### config.mk
export PLATFORM = asap7
export DESIGN_NAME = tone_decoder
export DESIGN_NICKNAME = d
export VERILOG_FILES = /design/src/rtl/tone_pkg.sv /design/src/rtl/tone_edge_sync.sv /design/src/rtl/tone_decoder.sv
export SDC_FILE = /design/constraint.sdc
export NUM_CORES = 1
export LEC_CHECK = 0
export BUFFER_PORTS_ARGS = -buffer_cell BUFx2_ASAP7_75t_R
export CORE_ASPECT_RATIO = 0.8
export CORE_UTILIZATION = 56
export CORNER = BC
export CTS_CLUSTER_SIZE = 14
export DETAILED_ROUTE_END_ITERATION = 10
export HOLD_SLACK_MARGIN = 2.0
export PLACE_DENSITY = 0.78
export SETUP_SLACK_MARGIN = 10.0
export SLEW_MARGIN = 20
export SYNTH_ARGS = -nofsm -noshare
export SYNTH_HDL_FRONTEND = slang
export SYNTH_SLANG_ARGS = --single-unit
### constraint.sdc
# times in ps, capacitances in fF
create_clock -name clk -period 1280 [get_ports clk]
set_input_delay 256 -clock clk [delete_from_list [all_inputs] [get_ports clk]]
set_output_delay 256 -clock clk [all_outputs]
set_load 0.5 [all_outputs]
### src/rtl/tone_pkg.sv
// Shared definitions for the tone decoder and the beep generator:
// note period constants (clk cycles at 50 MHz), the "no note" code,
// the decoder state type and the period classifier.
package tone_pkg;

    localparam logic [31:0] L1 = 32'd191130;
    localparam logic [31:0] L2 = 32'd170241;
    localparam logic [31:0] L3 = 32'd151698;
    localparam logic [31:0] L4 = 32'd143183;
    localparam logic [31:0] L5 = 32'd127550;
    localparam logic [31:0] L6 = 32'd113635;
    localparam logic [31:0] L7 = 32'd101234;

    localparam logic [2:0] NOTE_NONE = 3'd0;

    typedef enum logic [1:0] {
        IDLE,
        MEASURE,
        LOCKED
    } state_t;

    function automatic logic [31:0] note_period(input logic [2:0] k);
        case (k)
            3'd1:    return L1;
            3'd2:    return L2;
            3'd3:    return L3;
            3'd4:    return L4;
            3'd5:    return L5;
            3'd6:    return L6;
            3'd7:    return L7;
            default: return 32'd0;
        endcase
    endfunction

    // Returns the lowest note whose window (Lk >> tol_shift around Lk)
    // contains the period, or NOTE_NONE. note_shift scales every note
    // period down by a power of two for slower clocks or short runs.
    function automatic logic [2:0] classify(input logic [31:0] period,
                                            input int note_shift,
                                            input int tol_shift);
        logic [2:0]         k;
        logic [31:0]        ref_p;
        logic [31:0]        tol;
        logic signed [32:0] diff;
        logic signed [32:0] mag;
        k = NOTE_NONE;
        if (period >= 32'd4) begin
            for (int i = 1; i <= 7; i++) begin
                ref_p = note_period(3'(i)) >> note_shift;
                tol   = ref_p >> tol_shift;
                diff  = $signed({1'b0, period}) - $signed({1'b0, ref_p});
                mag   = diff[32] ? -diff : diff;
                if (k == NOTE_NONE && mag <= $signed({1'b0, tol})) begin
                    k = 3'(i);
                end
            end
        end
        return k;
    endfunction

endpackage

### src/rtl/tone_edge_sync.sv
// Two-flop synchronizer for an asynchronous pin-level tone, followed by
// registered rising and falling edge pulses (one clk wide, 3 clk after
// the pin transition).
module tone_edge_sync (
    input  logic clk,
    input  logic rst_n,
    input  logic din,
    output logic rise,
    output logic fall
);

    logic [2:0] sync;

    // Shift the pin through the synchronizer and compare the last two taps
    always_ff @(posedge clk or negedge rst_n) begin
        if (!rst_n) begin
            sync <= 3'b000;
            rise <= 1'b0;
            fall <= 1'b0;
        end else begin
            sync <= {sync[1:0], din};
            rise <= sync[1] & ~sync[2];
            fall <= ~sync[1] & sync[2];
        end
    end

endmodule

### src/rtl/tone_decoder.sv
// Measures the period of an incoming square-wave tone and decodes it to
// note 1..7 after CONFIRM consecutive matching periods; drops the note
// after CONFIRM misses or after TIMEOUT_CYC clk without a rising edge.
// Optional macro TONE_DUTY_CHECK_EN: periods whose high time falls
// outside [period/4, 3*period/4] are treated as unmatched.
// NOTE_SHIFT divides all note periods by 2**NOTE_SHIFT (0 for 50 MHz).
module tone_decoder
    import tone_pkg::*;
#(
    parameter int CONFIRM     = 3,
    parameter int TOL_SHIFT   = 6,
    parameter int TIMEOUT_CYC = 400000,
    parameter int NOTE_SHIFT  = 0
) (
    input  logic        clk,
    input  logic        rst_n,
    input  logic        tone_in,
    output logic [2:0]  note_idx,
    output logic        note_valid,
    output logic        note_strobe,
    output logic [31:0] period_out
);

    localparam logic [3:0]  CONFIRM_N = 4'(CONFIRM);
    localparam logic [31:0] TIMEOUT_N = 32'(TIMEOUT_CYC);

    state_t      state;
    logic        edge_rise;
    logic [31:0] period_cnt;
    logic        cap_valid;
    logic [2:0]  cls_k;
    logic [2:0]  cand_k;
    logic [3:0]  cand_cnt;
    logic [3:0]  cand_next;
    logic [3:0]  miss_cnt;
    logic [3:0]  miss_next;

`ifdef TONE_DUTY_CHECK_EN
    logic        edge_fall;
    logic [31:0] high_cnt;
    logic [31:0] high_time;
    logic [31:0] high_cap;
`else
    logic        unused_fall;
`endif

    tone_edge_sync u_sync (
        .clk   (clk),
        .rst_n (rst_n),
        .din   (tone_in),
        .rise  (edge_rise),
`ifdef TONE_DUTY_CHECK_EN
        .fall  (edge_fall)
`else
        .fall  (unused_fall)
`endif
    );

    // Free-running period counter, restarted by each rising edge
    always_ff @(posedge clk or negedge rst_n) begin
        if (!rst_n) begin
            period_cnt <= 32'd0;
        end else if (edge_rise) begin
            period_cnt <= 32'd1;
        end else if (period_cnt < TIMEOUT_N) begin
            period_cnt <= period_cnt + 32'd1;
        end
    end

    // Capture the period on every edge that has a reference edge before it
    always_ff @(posedge clk or negedge rst_n) begin
        if (!rst_n) begin
            period_out <= 32'd0;
            cap_valid  <= 1'b0;
        end else begin
            cap_valid <= edge_rise && (state != IDLE);
            if (edge_rise && (state != IDLE)) begin
                period_out <= period_cnt;
            end
        end
    end

`ifdef TONE_DUTY_CHECK_EN
    // Track the high time of the current cycle and hold it with its period
    always_ff @(posedge clk or negedge rst_n) begin
        if (!rst_n) begin
            high_cnt  <= 32'd0;
            high_time <= 32'd0;
            high_cap  <= 32'd0;
        end else begin
            if (edge_rise) begin
                high_cnt <= 32'd1;
            end else if (high_cnt != 32'hFFFF_FFFF) begin
                high_cnt <= high_cnt + 32'd1;
            end
            if (edge_fall) begin
                high_time <= high_cnt;
            end
            if (edge_rise && (state != IDLE)) begin
                high_cap <= high_time;
            end
        end
    end
`endif

    // Classify the captured period and work out the next candidate/miss counts
    always_comb begin
        cls_k = classify(period_out, NOTE_SHIFT, TOL_SHIFT);
`ifdef TONE_DUTY_CHECK_EN
        if (({high_cap, 2'b00} < {2'b00, period_out}) ||
            ({high_cap, 2'b00} > ({2'b00, period_out} + {1'b0, period_out, 1'b0}))) begin
            cls_k = NOTE_NONE;
        end
`endif
        cand_next = 4'd0;
        if (cls_k != NOTE_NONE) begin
            if (cls_k == cand_k) begin
                cand_next = (cand_cnt == 4'hF) ? cand_cnt : cand_cnt + 4'd1;
            end else begin
                cand_next = 4'd1;
            end
        end
        miss_next = (miss_cnt == 4'hF) ? miss_cnt : miss_cnt + 4'd1;
    end

    // Lock, switch, drop and timeout decisions with registered outputs
    always_ff @(posedge clk or negedge rst_n) begin
        if (!rst_n) begin
            state       <= IDLE;
            note_idx    <= NOTE_NONE;
            note_valid  <= 1'b0;
            note_strobe <= 1'b0;
            cand_k      <= NOTE_NONE;
            cand_cnt    <= 4'd0;
            miss_cnt    <= 4'd0;
        end else begin
            note_strobe <= 1'b0;
            if (edge_rise && (state == IDLE)) begin
                state <= MEASURE;
            end else if ((state != IDLE) && (period_cnt == TIMEOUT_N)) begin
                state       <= IDLE;
                cand_k      <= NOTE_NONE;
                cand_cnt    <= 4'd0;
                miss_cnt    <= 4'd0;
                note_idx    <= NOTE_NONE;
                note_valid  <= 1'b0;
                note_strobe <= note_valid;
            end else if (cap_valid && (state != IDLE)) begin
                cand_k   <= cls_k;
                cand_cnt <= cand_next;
                case (state)
                    MEASURE: begin
                        if ((cls_k != NOTE_NONE) && (cand_next >= CONFIRM_N)) begin
                            state       <= LOCKED;
                            note_idx    <= cls_k;
                            note_valid  <= 1'b1;
                            note_strobe <= 1'b1;
                            miss_cnt    <= 4'd0;
                        end
                    end
                    LOCKED: begin
                        if ((cls_k != NOTE_NONE) && (cls_k != note_idx) &&
                            (cand_next >= CONFIRM_N)) begin
                            note_idx    <= cls_k;
                            note_strobe <= 1'b1;
                            miss_cnt    <= 4'd0;
                        end else if (cls_k != note_idx) begin
                            if (miss_next >= CONFIRM_N) begin
                                state       <= MEASURE;
                                note_idx    <= NOTE_NONE;
                                note_valid  <= 1'b0;
                                note_strobe <= 1'b1;
                                miss_cnt    <= 4'd0;
                            end else begin
                                miss_cnt <= miss_next;
                            end
                        end else begin
                            miss_cnt <= 4'd0;
                        end
                    end
                    default: ;
                endcase
            end
        end
    end

endmodule

### asap7_excerpts/config.mk
# Excerpt of asap7/config.mk
# The design's config.mk overrides what is set with ?=.
export DONT_USE_CELLS          = *x1p*_ASAP7* *xp*_ASAP7*
export DONT_USE_CELLS          += SDF* ICG*
export MIN_ROUTING_LAYER       ?= M2
export MIN_CLK_ROUTING_LAYER   ?= M4
export MAX_ROUTING_LAYER       ?= M7
### asap7_excerpts/tech.lef
# Excerpt of asap7/lef/asap7_tech_1x_201209.lef
LAYER M2
  TYPE ROUTING ;
  DIRECTION HORIZONTAL ;
  WIDTH 0.018 ;
  PITCH 0.045 0.036 ;
END M2
LAYER M3
  TYPE ROUTING ;
  DIRECTION VERTICAL ;
  PITCH 0.036 ;
  WIDTH 0.018 ;
END M3
LAYER M4
  TYPE ROUTING ;
  DIRECTION HORIZONTAL ;
  PITCH 0.048 ;
  WIDTH 0.024 ;
END M4
LAYER M5
  TYPE ROUTING ;
  DIRECTION VERTICAL ;
  PITCH 0.048 ;
  WIDTH 0.024 ;
END M5
LAYER M6
  TYPE ROUTING ;
  DIRECTION HORIZONTAL ;
  PITCH 0.064 ;
  WIDTH 0.032 ;
END M6
LAYER M7
  TYPE ROUTING ;
  DIRECTION VERTICAL ;
  PITCH 0.064 ;
  WIDTH 0.032 ;
  TYPE ROUTING ;
  DIRECTION VERTICAL ;
END M7
# Excerpt of asap7/lef/asap7sc7p5t_28_R_1x_220121a.lef
SITE asap7sc7p5t
  CLASS CORE ;
  SIZE 0.054 BY 0.270 ;
END asap7sc7p5t
### asap7_excerpts/setRC.tcl
# Excerpt of asap7/setRC.tcl
# Resistance in kohm and capacitance in fF, per um of wire. Final timing uses extracted values instead.
set_layer_rc -layer M2 -resistance 4.62311E-02 -capacitance 1.84542E-01
set_layer_rc -layer M3 -resistance 3.63251E-02 -capacitance 1.53955E-01
set_layer_rc -layer M4 -resistance 2.03083E-02 -capacitance 1.89434E-01
set_layer_rc -layer M5 -resistance 1.93005E-02 -capacitance 1.71593E-01
set_layer_rc -layer M6 -resistance 1.18619E-02 -capacitance 1.76146E-01
set_layer_rc -layer M7 -resistance 1.25311E-02 -capacitance 1.47030E-01
set_wire_rc -signal -resistance 3.23151E-02 -capacitance 1.73323E-01
set_wire_rc -clock -resistance 5.13971E-02 -capacitance 1.44549E-01
### asap7_excerpts/cells.lib
/* An excerpt, not the whole library; the values are those that the flow read. Cells: for some kinds
   of gate, the type with the most instances after synthesis of run 1. It also covers part of the
   worst setup path after layout of run 1. Delay tables are given for some arcs of that path, cut to
   the rows and columns near its slews and loads. Of an arc's conditions, only those that set its
   delay on the path are kept. Units and nominal conditions, the same in each file, are given once.
   Everything else is left out. */
/* asap7/lib/NLDM/asap7sc7p5t_AO_RVT_FF_nldm_211120.lib.gz */
library (asap7sc7p5t_AO_RVT_FF_nldm_211120) {
  delay_model : table_lookup;
  capacitive_load_unit (1,ff);
  leakage_power_unit : "1pW";
  time_unit : "1ps";
  voltage_unit : "1V";
  input_threshold_pct_fall : 50;
  input_threshold_pct_rise : 50;
  nom_temperature : 0;
  nom_voltage : 0.77;
  output_threshold_pct_fall : 50;
  output_threshold_pct_rise : 50;
  slew_lower_threshold_pct_fall : 10;
  slew_lower_threshold_pct_rise : 10;
  slew_upper_threshold_pct_fall : 90;
  slew_upper_threshold_pct_rise : 90;
  operating_conditions (PVT_0P77V_0C) {
    process : 1;
    temperature : 0;
    voltage : 0.77;
  }
  lu_table_template (delay_template_7x7_x1) {
    variable_1 : input_net_transition;
    variable_2 : total_output_net_capacitance;
  }
  cell (AO21x1_ASAP7_75t_R) {
    area : 0.08748;
    leakage_power () {
      value : 82.0151;
    }
    pin (Y) {
      direction : output;
      function : "(A1 * A2) + (B)";
    }
    pin (A1) {
      direction : input;
      capacitance : 0.620008;
      rise_capacitance : 0.620008;
      fall_capacitance : 0.611597;
    }
    pin (A2) {
      direction : input;
      capacitance : 0.634173;
      rise_capacitance : 0.634173;
      fall_capacitance : 0.634001;
    }
    pin (B) {
      direction : input;
      capacitance : 0.634463;
      rise_capacitance : 0.626818;
      fall_capacitance : 0.634463;
    }
  }
  cell (AO22x2_ASAP7_75t_R) {
    area : 0.1458;
    pin (Y) {
      direction : output;
      function : "(A1 * A2) + (B1 * B2)";
      timing () {
        related_pin : "A2";
        timing_sense : positive_unate;
        timing_type : combinational;
        when : "(A1 * !B1 * !B2)";
        cell_rise (delay_template_7x7_x1) {
          index_1 ("10, 20");
          index_2 ("1.44, 2.88");
          values ( \
            "18.3002, 20.8601", \
            "21.1913, 23.7005" \
          );
        }
      }
    }
    pin (A1) {
      direction : input;
      capacitance : 0.572704;
      rise_capacitance : 0.572704;
      fall_capacitance : 0.572347;
    }
    pin (A2) {
      direction : input;
      capacitance : 0.622443;
      rise_capacitance : 0.615006;
      fall_capacitance : 0.622443;
    }
    pin (B1) {
      direction : input;
      capacitance : 0.609381;
      rise_capacitance : 0.609381;
      fall_capacitance : 0.601837;
    }
    pin (B2) {
      direction : input;
      capacitance : 0.648766;
      rise_capacitance : 0.648766;
      fall_capacitance : 0.64873;
    }
  }
}
/* asap7/lib/NLDM/asap7sc7p5t_INVBUF_RVT_FF_nldm_220122.lib.gz */
library (asap7sc7p5t_INVBUF_RVT_FF_nldm_211120) {
  lu_table_template (delay_template_7x7_x1) {
    variable_1 : input_net_transition;
    variable_2 : total_output_net_capacitance;
  }
  cell (BUFx3_ASAP7_75t_R) {
    area : 0.08748;
    pin (Y) {
      direction : output;
      function : "A";
      timing () {
        related_pin : "A";
        timing_sense : positive_unate;
        timing_type : combinational;
        cell_fall (delay_template_7x7_x1) {
          index_1 ("10, 20");
          index_2 ("23.04, 46.08");
          values ( \
            "31.9999, 49.9048", \
            "35.091, 52.977" \
          );
        }
      }
    }
    pin (A) {
      direction : input;
      capacitance : 0.693513;
      rise_capacitance : 0.693366;
      fall_capacitance : 0.693513;
    }
  }
}
/* asap7/lib/NLDM/asap7sc7p5t_OA_RVT_FF_nldm_211120.lib.gz */
library (asap7sc7p5t_OA_RVT_FF_nldm_211120) {
  lu_table_template (delay_template_7x7_x1) {
    variable_1 : input_net_transition;
    variable_2 : total_output_net_capacitance;
  }
  cell (OA21x2_ASAP7_75t_R) {
    area : 0.10206;
    leakage_power () {
      value : 118.393;
    }
    pin (Y) {
      direction : output;
      function : "(A1 * B) + (A2 * B)";
      timing () {
        related_pin : "B";
        timing_sense : positive_unate;
        timing_type : combinational;
        when : "(A1 * !A2)";
        cell_rise (delay_template_7x7_x1) {
          index_1 ("5, 10");
          index_2 ("1.44, 2.88");
          values ( \
            "16.2206, 18.7715", \
            "17.1387, 19.688" \
          );
        }
      }
    }
    pin (A1) {
      direction : input;
      capacitance : 0.618357;
      rise_capacitance : 0.61012;
      fall_capacitance : 0.618357;
    }
    pin (A2) {
      direction : input;
      capacitance : 0.64849;
      rise_capacitance : 0.64849;
      fall_capacitance : 0.648421;
    }
    pin (B) {
      direction : input;
      capacitance : 0.636321;
      rise_capacitance : 0.636321;
      fall_capacitance : 0.629252;
    }
  }
}
/* asap7/lib/NLDM/asap7sc7p5t_SIMPLE_RVT_FF_nldm_211120.lib.gz */
library (asap7sc7p5t_SIMPLE_RVT_FF_nldm_250407) {
  lu_table_template (delay_template_7x7) {
    variable_1 : input_net_transition;
    variable_2 : total_output_net_capacitance;
  }
  cell (AND2x2_ASAP7_75t_R) {
    area : 0.08748;
    cell_leakage_power : 91.3895;
    leakage_power () {
      value : 91.3895;
    }
    pin (Y) {
      direction : output;
      function : "(A * B)";
    }
    pin (A) {
      direction : input;
      capacitance : 0.565527;
      rise_capacitance : 0.565527;
      fall_capacitance : 0.554236;
    }
    pin (B) {
      direction : input;
      capacitance : 0.577011;
      rise_capacitance : 0.576139;
      fall_capacitance : 0.577011;
    }
  }
  cell (AND5x2_ASAP7_75t_R) {
    area : 0.2916;
    pin (Y) {
      direction : output;
      function : "(A * B * C * D * E)";
      timing () {
        related_pin : "D";
        timing_sense : positive_unate;
        timing_type : combinational;
        cell_rise (delay_template_7x7) {
          index_1 ("10, 20");
          index_2 ("5.76, 11.52, 23.04");
          values ( \
            "36.7205, 45.7916, 61.9749", \
            "38.3119, 47.3859, 63.571" \
          );
        }
      }
    }
    pin (A) {
      direction : input;
      capacitance : 1.08663;
      rise_capacitance : 1.08328;
      fall_capacitance : 1.08663;
    }
    pin (B) {
      direction : input;
      capacitance : 1.0386;
      rise_capacitance : 1.0386;
      fall_capacitance : 1.00759;
    }
    pin (C) {
      direction : input;
      capacitance : 1.07039;
      rise_capacitance : 1.07039;
      fall_capacitance : 1.03911;
    }
    pin (D) {
      direction : input;
      capacitance : 1.03709;
      rise_capacitance : 1.03709;
      fall_capacitance : 1.00225;
    }
    pin (E) {
      direction : input;
      capacitance : 1.02537;
      rise_capacitance : 1.02537;
      fall_capacitance : 0.990492;
    }
  }
  cell (NAND2x1_ASAP7_75t_R) {
    area : 0.08748;
    cell_leakage_power : 73.0228;
    leakage_power () {
      value : 73.0228;
    }
    pin (Y) {
      direction : output;
      function : "(!A) + (!B)";
    }
    pin (A) {
      direction : input;
      capacitance : 1.07898;
      rise_capacitance : 1.07898;
      fall_capacitance : 1.04531;
    }
    pin (B) {
      direction : input;
      capacitance : 1.08055;
      rise_capacitance : 1.07894;
      fall_capacitance : 1.08055;
    }
  }
  cell (NAND2x2_ASAP7_75t_R) {
    area : 0.1458;
    pin (Y) {
      direction : output;
      function : "(!A) + (!B)";
      timing () {
        related_pin : "A";
        timing_sense : negative_unate;
        timing_type : combinational;
        cell_rise (delay_template_7x7) {
          index_1 ("20, 40");
          index_2 ("5.76, 11.52");
          values ( \
            "18.7669, 26.515", \
            "24.8643, 33.517" \
          );
        }
      }
    }
    pin (A) {
      direction : input;
      capacitance : 2.09909;
      rise_capacitance : 2.09909;
      fall_capacitance : 2.03619;
    }
    pin (B) {
      direction : input;
      capacitance : 2.22176;
      rise_capacitance : 2.21795;
      fall_capacitance : 2.22176;
    }
  }
  cell (NOR3x2_ASAP7_75t_R) {
    area : 0.2916;
    pin (Y) {
      direction : output;
      function : "(!A * !B * !C)";
      timing () {
        related_pin : "B";
        timing_sense : negative_unate;
        timing_type : combinational;
        cell_fall (delay_template_7x7) {
          index_1 ("20, 40");
          index_2 ("2.88, 5.76, 11.52");
          values ( \
            "14.7487, 18.503, 25.4829", \
            "18.8901, 23.7574, 31.7357" \
          );
        }
      }
    }
    pin (A) {
      direction : input;
      capacitance : 2.90047;
      rise_capacitance : 2.90047;
      fall_capacitance : 2.88995;
    }
    pin (B) {
      direction : input;
      capacitance : 2.83544;
      rise_capacitance : 2.73629;
      fall_capacitance : 2.83544;
    }
    pin (C) {
      direction : input;
      capacitance : 2.63188;
      rise_capacitance : 2.52492;
      fall_capacitance : 2.63188;
    }
  }
}
/* asap7/lib/NLDM/asap7sc7p5t_SEQ_RVT_FF_nldm_220123.lib */
library (asap7sc7p5t_SEQ_RVT_FF_nldm_220123) {
  cell (DFFASRHQNx1_ASAP7_75t_R) {
    area : 0.37908;
    leakage_power () {
      value : 190.671;
    }
    pin (QN) {
      direction : output;
      function : "IQN";
    }
    pin (CLK) {
      direction : input;
      capacitance : 0.503152;
      rise_capacitance : 0.503152;
      fall_capacitance : 0.502958;
    }
    pin (D) {
      direction : input;
      capacitance : 0.623429;
      rise_capacitance : 0.623429;
      fall_capacitance : 0.620511;
    }
    pin (RESETN) {
      direction : input;
      capacitance : 0.802909;
      rise_capacitance : 0.802909;
      fall_capacitance : 0.800303;
    }
    pin (SETN) {
      direction : input;
      capacitance : 1.16446;
      rise_capacitance : 1.16211;
      fall_capacitance : 1.16446;
    }
    ff (IQN,IQNN) {
      clear : "!SETN";
      clocked_on : "CLK";
      next_state : "!D";
      preset : "!RESETN";
    }
  }
}
## Use of the excerpt's cells after synthesis of run 1

Instances and area:

| cell | number | area (sq um) |
|---|---|---|
| NAND2x1 | 114 | 9.973 |
| OA21x2 | 91 | 9.287 |
| AND2x2 | 86 | 7.523 |
| DFFASRHQNx1 | 85 | 32.222 |
| AO21x1 | 83 | 7.261 |
| BUFx3 | 17 | 1.487 |
| AND5x2 | 2 | 0.583 |
| NOR3x2 | 1 | 0.292 |
| AO22x2 | 1 | 0.146 |
| NAND2x2 | 1 | 0.146 |
| other types (40) | 860 | 94.741 |
| all cells | 1341 | 163.660 |

## Slew, load and delay along the final worst setup path of run 1

Loads are pin plus wire capacitance. Wire resistance can move a delay away from a plain table lookup.

- Kind: reg-to-reg
- Launch clock arrival: 51.5 ps

Arc by arc:

| cell | timing arc | transitions | input wire delay (ps) | input transition (ps) | fanout | output load (fF) | arc delay (ps) | arrival at the output (ps) |
|---|---|---|---|---|---|---|---|---|
| DFFASRHQNx1 | CLK -> QN | rise -> fall | 0.0 | 22.8 | 1 | 0.71 | 41.4 | 92.9 |
| BUFx3 | A -> Y | fall -> fall | 0.0 | 14.0 | 38 | 34.41 | 35.2 | 128.1 |
| INVx1 | A -> Y | fall -> rise | 11.9 | 76.1 | 25 | 23.10 | 85.6 | 225.7 |
| AOI221x1 | A1 -> Y | rise -> fall | 2.0 | 153.1 | 8 | 6.75 | 76.0 | 303.7 |
| XNOR2x2 | B -> Y | fall -> rise | 0.5 | 98.9 | 4 | 2.95 | 37.3 | 341.4 |
| AND5x1 | D -> Y | rise -> rise | 0.2 | 15.2 | 3 | 2.49 | 35.2 | 376.8 |
| AND4x1 | D -> Y | rise -> rise | 0.3 | 23.6 | 1 | 1.74 | 27.3 | 404.4 |
| XNOR2x1 | B -> Y | rise -> rise | 0.1 | 17.0 | 1 | 0.76 | 16.5 | 421.1 |
| AO22x2 | A2 -> Y | rise -> rise | 0.1 | 13.3 | 3 | 2.62 | 21.1 | 442.2 |
| AND5x2 | D -> Y | rise -> rise | 0.6 | 13.0 | 3 | 6.38 | 37.1 | 480.0 |
| NOR3x2 | B -> Y | rise -> fall | 2.2 | 29.1 | 6 | 4.95 | 19.6 | 501.8 |
| AO33x2 | B2 -> Y | fall -> fall | 0.3 | 26.0 | 2 | 1.44 | 34.5 | 536.5 |
| OR5x2 | D -> Y | fall -> fall | 0.1 | 11.2 | 4 | 5.88 | 48.1 | 584.7 |
| NAND2x2 | A -> Y | fall -> rise | 1.5 | 27.6 | 7 | 9.01 | 25.3 | 611.5 |
| AO31x2 | A1 -> Y | rise -> rise | 0.9 | 36.0 | 1 | 0.95 | 21.2 | 633.6 |
| OA21x2 | B -> Y | rise -> rise | 0.1 | 8.3 | 1 | 0.75 | 15.6 | 649.3 |

- Data arrival time: 649.4 ps
- Required time: 1319.6 ps
- Path slack: 670.2 ps

==> impl_metrics.tcl, run 1 <==
set metrics [dict create \
    status "completed" \
    core_um2 288 \
    seqCellArea_um2 32.2 \
    vias 13900 \
    fillCellCount 1568 \
    worst_ep_required_time_ps 1320 \
    grt_first_pass_wirelength_um 6420 \
    avgRoutedWirePerCell_um 2.84 \
    slew_headroom_pct 36.4 \
    synth_area_leaders "DFFASRHQNx1 20%, XNOR2x2 7.1%, NAND2x1 6.1%, OA21x2 5.7%, AND2x2 4.6%" \
    clk_pin_slew_worst_paths_ps 27 \
    avgViaCountPerCell 9.25 \
    port_buffers 39 \
    cts_tree "done" \
    wl_m2_um 1430 \
    ant_nets 0 \
    ys_types 50 \
    fmax_mhz 1640 \
    worst_pin_slew_ps 203 \
    drc 0 \
    end_kind "register" \
    root_buffer "BUFx4" \
    num_rows 56 \
    clock_sinks 85 \
    h-tree-depth 3 \
    initial_core_util_pct 56.8 \
    diodes 0 \
    hold_path.class "register to register" \
    min_from "u_sync.sync[0]" \
    drtPass1Iterations 4 \
    pre_cts_ws_ps 692 \
    dieArea_um2 365 \
    synth-async-reset-ratio_pct 100 \
    num-nets-final 1385 \
    post-cts-setup-buffer-count 0 \
    gr-usage-m2_pct 32.8 \
    die_height_um 17.3 \
    yosys-top-cells-count "114 x NAND2x1, 91 x OA21x2, 86 x AND2x2" \
    final_cells 1499 \
    ys_seq_elements 85 \
    arrival_ps 649 \
    top_usage_layer "M2" \
    grt_max_degree 50 \
    critPathLaunch "period_out[7]" \
    fin_ws_ps 670 \
    dp_cells 1483 \
    postSynthCellCount 1341 \
    finalWirelength_um 4260 \
    maxCapViolCount 0 \
    min_period_over_period_pct 47.6 \
    dieWidth_um 21.1 \
    drtIter0Drc 499 \
    startpoint_type "register" \
    areaGrowthSynthToFinish_pct 2.95 \
    finClkSkew_ps 6.40 \
    syn_area_um2 164 \
    slew_viol_final 0 \
    gp_congestion 0.666 \
    postCtsHoldBufs 0 \
    dr_wl_m3_um 1980 \
    ir_worst_vdd_v 0.00108 \
    path_max_fanout 38 \
    overflow 0 \
    grtUsagem3_pct 26.1 \
    yosysMostFrequentCell "NAND2x1" \
    p_per_area_nw_per_um2 3320 \
    wl_m4_um 694 \
    p_leak_nw 98.9 \
    synth-warning-count 1 \
    period_minus_slack_ps 610 \
    cts_buffers 9 \
    path_class "register to register" \
    hold_viol 0 \
    clock_path_buffers 2 \
    hpwlAfterDp_um 3180 \
    yosys.area.top_type "DFFASRHQNx1" \
    synth_seq_area_share_pct 19.7 \
    worstSkewPairLatency_ps 54 \
    synth_top_area_share_pct 19.7 \
    cts_resized 0 \
    gr-usage-all-layers_pct 13.6 \
    r2r-start "period_out[7]" \
    use_m4_pct 4.27 \
    final_layout_size_suffix_gt1_share_pct 32.6 \
    multi_input_area_um2 120 \
    setup_viol 0 \
    syn-mean-instance-area_um2 0.122 \
    ios 40 \
    rsz0062_at_grt "false" \
    tns_ps 0 \
    ys.flop_type "DFFASRHQNx1" \
    first_global_vias 11800 \
]
==> final timing paths <==
kind / to / slack (ps) / depth (start not counted)
worst max-delay path: note_idx[0] / 670 / 15
worst max register to register: note_idx[0] / 670 / 15
max in group asynchronous: period_out[26] / 944 / 2
worst min register to register: u_sync.sync[1] / 31 / 1
worst min-delay path: u_sync.sync[1] / 31 / 1
min in group asynchronous: cand_cnt[1] / 220 / 1
==> layout by cell type (no fill, tap or decap), types with 10 or more instances in the layout <==
cell type / n
XOR2x2: 12
OR5x1: 17
OAI21x1: 26
INVx1: 66
AND4x1: 66
OA211x2: 39
OR4x1: 36
BUFx2: 39
TIEHIx1: 85
AO32x1: 17
NAND2x1: 114
NAND3x1: 12
NOR2x1: 56
AND3x1: 76
AND2x2: 86
DFFASRHQNx1: 85
AOI211x1: 20
OR2x2: 38
NOR3x1: 15
AO221x1: 11
AND5x1: 39
AO211x2: 11
AO21x1: 83
XNOR2x2: 72
BUFx3: 10
OR3x1: 57
OA21x2: 91
AOI21x1: 29
==> stage by stage <==
stage	area, µm²	hold WS (ps)	power, mW	utilization [%]
final	168	31.1	0.559	58.5
after global routing	168	32.6	0.574	58.5
after CTS	168	31.6	0.553	58.5
after detailed placement	166	31.3	0.485	57.6
after global placement	166	31.1	0.483	57.6
after floorplan	167	30.8	0.450	-
==> worst max-delay path, cell delays in order (launching register included) <==
cell,delay (ps)
DFFASRHQNx1,41
BUFx3,35
INVx1,86
AOI221x1,76
XNOR2x2,37
AND5x1,35
AND4x1,27
XNOR2x1,17
AO22x2,21
AND5x2,37
NOR3x2,20
AO33x2,34
OR5x2,48
NAND2x2,25
AO31x2,21
OA21x2,16
==> sequential cells by signal (all words and copies together) (netlist names) <==
register     cells
u_sync.sync      3
note_idx         3
cand_cnt         4
miss_cnt         2
period_out      32
note_valid       1
cand_k           3
state            2
cap_valid        1
u_sync.rise      1
note_strobe      1
period_cnt      32
==> cells by family (layout without fill, tap and decap cells) <==
kind of cell	count (synthesis)	after routing	synth area share, %
xor gates and xnor gates	90	90	8.87
adders and majority gates	1	1	0.0802
DFF	85	85	19.7
buffers and inverters	172	134	7.00
other	1	85	0.0267
and+or+nand+nor	621	621	36.9
AOI/OAI and AO/OA	371	371	27.5
==> power by group <==
| group | internal, mW | leakage (nW) | total [mW] | switching (mW) |
|---|---|---|---|---|
| Clock | 0.0228 | 1.39 | 0.0681 | 0.0453 |
| Combinational | 0.176 | 88.3 | 0.363 | 0.187 |
| Sequential | 0.0849 | 9.23 | 0.128 | 0.0432 |
==> metal layers <==
layer	up-vias	share of wire, %
M7	-	0.14
M2	7454	34
M3	1341	47
M6	2	0.33
M5	10	3.1
M4	120	16
M1	4942	-
==> cell type report <==
class,count,share of cell area [%]
tie cells,85,2.21
clock inverters,7,0.978
flip-flops and latches,85,19.1
well taps,112,1.94
multi-input cells,1083,71.2
repair buffers,49,2.21
clock buffers,9,0.545
inverters,69,1.82
Note: power is estimated with default switching activity, not from simulation.
==> run 2: changes to the inputs <==
==> constraint.sdc (replaced) <==
# times in ps, capacitances in fF
create_clock -name clk -period 570 [get_ports clk]
set_input_delay 114 -clock clk [delete_from_list [all_inputs] [get_ports clk]]
set_output_delay 114 -clock clk [all_outputs]
set_load 0.5 [all_outputs]
==> run 2 against run 1 <==
  * Core utilization rose by 1.6 points
  * Setup slack lost 640 ps
  * Global-route usage up 0.57 points
  * Cell count rose by 3.1%
  * Via count grew 1.9%
  * Die area unchanged
  * Critical path type unchanged
==> impl_metrics.tcl, run 2 (synthesis gave the netlist of run 1 again) <==
set metrics [dict create \
    status "completed" \
    final_cell_mix "114 x NAND2x1, 91 x OA21x2, 86 x AND2x2" \
    final_layout_size_suffix_gt1_share_pct 34.8 \
    grt_first_pass_wirelength_um 6640 \
    period_minus_slack_ps 538 \
    p_leak_nw 103 \
    drtPass1Iterations 4 \
    overflow 0 \
    slew_headroom_pct 31.4 \
    post-cts-setup-buffer-count 0 \
    r2r-start "period_out[7]" \
    h-tree-depth 3 \
    arrival_ps 577 \
    min_period_over_period_pct 94.3 \
    rsz0062_at_grt "false" \
    cts_resized 0 \
    clk_pin_slew_worst_paths_ps 26 \
    core_um2 288 \
    vias 14100 \
    hpwlAfterDp_um 3420 \
    gp_congestion 0.648 \
    min_from "u_sync.sync[0]" \
    dieWidth_um 21.1 \
    fin_total_pwr_mw 1.29 \
    utilization_pct 60.1 \
    hold_path.class "register to register" \
    port_buffers 39 \
    p_per_area_nw_per_um2 7470 \
    fmax_mhz 1860 \
    clock_path_buffers 2 \
    end_kind "register" \
    tns_ps 0 \
    areaGrowthSynthToFinish_pct 5.81 \
    slew_viol_final 0 \
    cts_buffers 9 \
    cts_tree "done" \
    crit_end "note_idx[2]" \
    root_buffer "BUFx4" \
    ir_worst_vdd_v 0.00226 \
    finalWirelength_um 4380 \
    reg2reg_depth 15 \
    ios 40 \
    avgRoutedWirePerCell_um 2.83 \
    setup_viol 0 \
    worst_ep_required_time_ps 609 \
    critPathLaunch "period_out[7]" \
    num-nets-final 1431 \
    worstSkewPairLatency_ps 54 \
    num_rows 56 \
    drtIter0Drc 533 \
    initial_core_util_pct 56.8 \
    path_max_fanout 30 \
    first_global_vias 12300 \
    worst_pin_slew_ps 219 \
    r2r_end "note_idx[2]" \
    r2r_slack_ps 32 \
    postCtsHoldBufs 0 \
    die_height_um 17.3 \
    path_class "register to register" \
    hold_viol 0 \
    final_common_cell "NAND2x1" \
    grt_max_degree 52 \
    gr-usage-all-layers_pct 14.2 \
    clock_sinks 85 \
    diodes 0 \
    ant_nets 0 \
    maxCapViolCount 0 \
    drc 0 \
    startpoint_type "register" \
    avgViaCountPerCell 9.15 \
    reg_top3 "period_cnt (32), period_out (32), cand_cnt (4)" \
    finClkSkew_ps 6.16 \
    dieArea_um2 365 \
]
-- run 2: changes by cell type in the layout (fill, tap and decap cells not counted) --
cell,before,now
BUFx6f,0,11
INVx4,0,1
CKINVDCx6p67,2,3
CKINVDCx5p33,1,0
BUFx3,10,45
INVx5,3,2
-- run 2: routing by layer --
layer / routed length (µm) / global-route usage (%)
M3: 2020 / 26.8
M7: 0 / 0
M4: 732 / 5.21
M6: 9 / 0.286
M5: 145 / 3.46
M2: 1480 / 33.7
-- run 2: metrics by stage --
stage,cells,worst slack (ps),hold slack (ps),cell area [µm²]
after floorplan,1425,118,30.8,167
after global placement,1529,60.9,31.1,171
after detailed placement,1529,53.1,31.6,171
after CTS,1545,47.3,32.0,173
after global routing,1545,24.9,33.0,173
final,1545,32.5,31.4,173
-- run 2: worst min-delay path by stage --
stage / end / slack (ps) / cells past startpoint
after floorplan: u_sync.sync[1] / 31 / 1
after global placement: u_sync.sync[1] / 31 / 1
after detailed placement: u_sync.sync[1] / 32 / 1
after CTS: u_sync.sync[1] / 32 / 1
after global routing: u_sync.sync[1] / 33 / 1
final: u_sync.sync[1] / 31 / 1
-- run 2: area by class of cell --
type,count,area (µm²)
Tie cell,85,3.72
Fill cell,1552,115
Multi-Input combinational cell,1083,120
Sequential cell,85,32.2
Inverter,69,3.06
Clock inverter,7,1.66
Timing Repair Buffer,95,8.38
Tap cell,112,3.27
Clock buffer,9,0.919
-- run 2: where the power goes --
group / leakage [nW] / internal [mW] / switching [mW]
combinational: 92.3 / 0.418 / 0.478
clock: 1.40 / 0.0512 / 0.103
sequential: 9.23 / 0.191 / 0.0526
total: 103 / 0.660 / 0.634
-- run 2: critical path, cell delays in order, from the launching register on --
cell         delay, ps
DFFASRHQNx1         50
BUFx6f              23
INVx1               39
AOI221x1            58
AO32x1              50
AND5x1              30
AO31x2              20
XNOR2x2             22
OA21x2              17
AND5x2              35
NOR3x2              20
AO33x2              35
OR5x2               48
NAND2x2             25
AO31x2              21
OA21x2              16
==> run 3: changes to the inputs <==
--- a/config.mk
+++ b/config.mk
@@ -6,13 +6,15 @@
 export NUM_CORES = 1
 export LEC_CHECK = 0
 export BUFFER_PORTS_ARGS = -buffer_cell BUFx2_ASAP7_75t_R
+export CELL_PAD_IN_SITES_DETAIL_PLACEMENT = 0
+export CELL_PAD_IN_SITES_GLOBAL_PLACEMENT = 2
 export CORE_ASPECT_RATIO = 0.8
-export CORE_UTILIZATION = 56
+export CORE_UTILIZATION = 42
 export CORNER = BC
 export CTS_CLUSTER_SIZE = 14
 export DETAILED_ROUTE_END_ITERATION = 10
 export HOLD_SLACK_MARGIN = 2.0
-export PLACE_DENSITY = 0.78
+export PLACE_DENSITY = 0.86
 export SETUP_SLACK_MARGIN = 10.0
 export SLEW_MARGIN = 20
 export SYNTH_ARGS = -nofsm -noshare
==> run 3 against run 2 <==
  * Non-clock buffer count is 6 higher
  * Core utilization decreased by 15 points
  * Die area grew 30%
  * Largest power group unchanged
  * Setup slack better by 10 ps
  * Highest routed layer is now M5
==> impl_metrics.tcl, run 3 (synthesis gave the netlist of run 1 again) <==
set metrics [dict create \
    status "completed" \
    final_cell_mix "114 x NAND2x1, 91 x OA21x2, 86 x AND2x2" \
    drc 0 \
    power.internal_mw 0.720 \
    root_buffer "BUFx8" \
    crit_slowest_cell "DFFASRHQNx1" \
    first_global_vias 12000 \
    power_frac_seq_pct 19.7 \
    startpoint_type "register" \
    initial_core_util_pct 42.3 \
    vias 14100 \
    p_clk_share_pct 14.5 \
    maxCapViolCount 0 \
    avgRoutedWirePerCell_um 2.99 \
    hold_viol 0 \
    ir_worst_vdd_v 0.00223 \
    end_kind "register" \
    slew_headroom_pct 47.9 \
    p_leak_nw 104 \
    min_period_over_period_pct 92.5 \
    fillCellCount 1996 \
    ios 40 \
    clock_path_buffers 2 \
    clock_sinks 85 \
    cts_tree "done" \
    num-nets-final 1437 \
    worst_ep_required_time_ps 600 \
    period_minus_slack_ps 527 \
    cp_common_cell "OR4x1" \
    setup_viol 0 \
    post-cts-setup-buffer-count 0 \
    grt_max_degree 44 \
    fin_total_pwr_mw 1.34 \
    worst_pin_slew_ps 167 \
    hold_path.class "register to register" \
    final_layout_size_suffix_gt1_share_pct 35.0 \
    ant_nets 0 \
    dieArea_um2 473 \
    tns_ps 0 \
    gp_congestion 0.623 \
    final_cells 1568 \
    cts_buffers 9 \
    swShare_pct 46.3 \
    arrival_ps 557 \
    gr-usage-all-layers_pct 11.8 \
    die_height_um 19.7 \
    slew_viol_final 0 \
    grt_first_pass_wirelength_um 6930 \
    dieWidth_um 24.1 \
    h-tree-depth 3 \
    drtPass1Iterations 4 \
    critical_path.top_delay_family "simple AND/OR/NAND/NOR gates" \
    postPlaceCellArea_um2 171 \
    dp_cells 1553 \
    drtIter0Drc 456 \
    diodes 0 \
    postCtsHoldBufs 0 \
    stdcell_area_um2 174 \
    core_um2 387 \
    finalWirelength_um 4700 \
    clk_pin_slew_worst_paths_ps 14 \
    overflow 0 \
    worstSkewPairLatency_ps 44 \
    power_frac_comb_pct 65.8 \
    final_common_cell "NAND2x1" \
    crit_buf_inv 1 \
    hpwlAfterDp_um 3740 \
    avgViaCountPerCell 8.97 \
    fmax_mhz 1900 \
    reg_top3 "period_cnt (32), period_out (32), cand_cnt (4)" \
    num_rows 65 \
    rsz0062_at_grt "false" \
    areaGrowthSynthToFinish_pct 6.40 \
    p_per_area_nw_per_um2 7700 \
    path_class "register to register" \
    port_buffers 39 \
    finClkSkew_ps 3.45 \
    cts_resized 0 \
    p_switching_mw 0.621 \
    cp_cell_sequence "BUFx3, AND3x1, AO21x1, AO211x2, NAND2x1, OR4x1, OA211x2, OR4x1, OR4x1, AND4x2, XNOR2x1, OR4x1, NAND2x1, AO31x2, OA21x2" \
    max_stage_delay_ps 66 \
    path_max_fanout 16 \
]
==> run 3: cell count changes in the layout (fill, tap and decap cells not counted), sizes merged <==
cell     previous run  this run
BUF               104       113
CKINVDC             4         1
INV                72        71
==> run 3: path summary, 6_finish.rpt <==
kind	end	depth (start not counted)	slack, ps	from
worst max-delay path	note_idx[0]	15	43	period_out[5]
worst min-delay path	u_sync.sync[1]	1	31	u_sync.sync[0]
worst max register to register	note_idx[0]	15	43	period_out[5]
worst min register to register	u_sync.sync[1]	1	31	u_sync.sync[0]
max in group asynchronous	period_out[22]	2	366	rst_n
min in group asynchronous	cand_cnt[0]	1	94	rst_n
==> run 3: final cells by class <==
cell class / count / area, µm² / share of cell area [%]
Multi-Input combinational cell: 1083 / 120 / 68.9
Sequential cell: 85 / 32.2 / 18.5
Timing Repair Buffer: 101 / 8.68 / 4.98
Tap cell: 130 / 3.79 / 2.18
Tie cell: 85 / 3.72 / 2.14
Inverter: 69 / 3.06 / 1.76
Clock buffer: 12 / 2.22 / 1.27
Clock inverter: 3 / 0.510 / 0.293
==> run 3: power by group through the flow <==
stage          Clock [mW]  Combinational [mW]  Sequential [mW]
3_5_place_dp            0               0.872            0.266
3_3_place_gp            0               0.871            0.265
2_1_floorplan           0               0.793            0.217
6_report            0.194               0.882            0.264
5_1_grt             0.204               0.911            0.266
4_1_cts             0.196               0.873            0.262
==> run 3: per-layer routing <==
layer | share of wire, % | GRT usage (%) | wire length (µm) | vias to the layer above
M6 | 0 | 0 | 0 | 0
M7 | 0 | 0 | 0 | -
M1 | - | - | - | 5045
M3 | 45 | 21.5 | 2110 | 1058
M4 | 12 | 3.27 | 551 | 112
M2 | 40 | 29.8 | 1890 | 7850
M5 | 2.9 | 2.93 | 138 | 0
==> run 3: through the flow <==
step / setup slack [ps] / hold WS, ps / util [%]
3_5_place_dp: 52.7 / 31.1 / 44.3
4_1_cts: 48.4 / 31.2 / 45.0
5_1_grt: 30.5 / 32.5 / 45.0
3_3_place_gp: 55.2 / 30.9 / 44.3
2_1_floorplan: 118 / 30.8 / -
6_report: 42.7 / 31.1 / 45.0
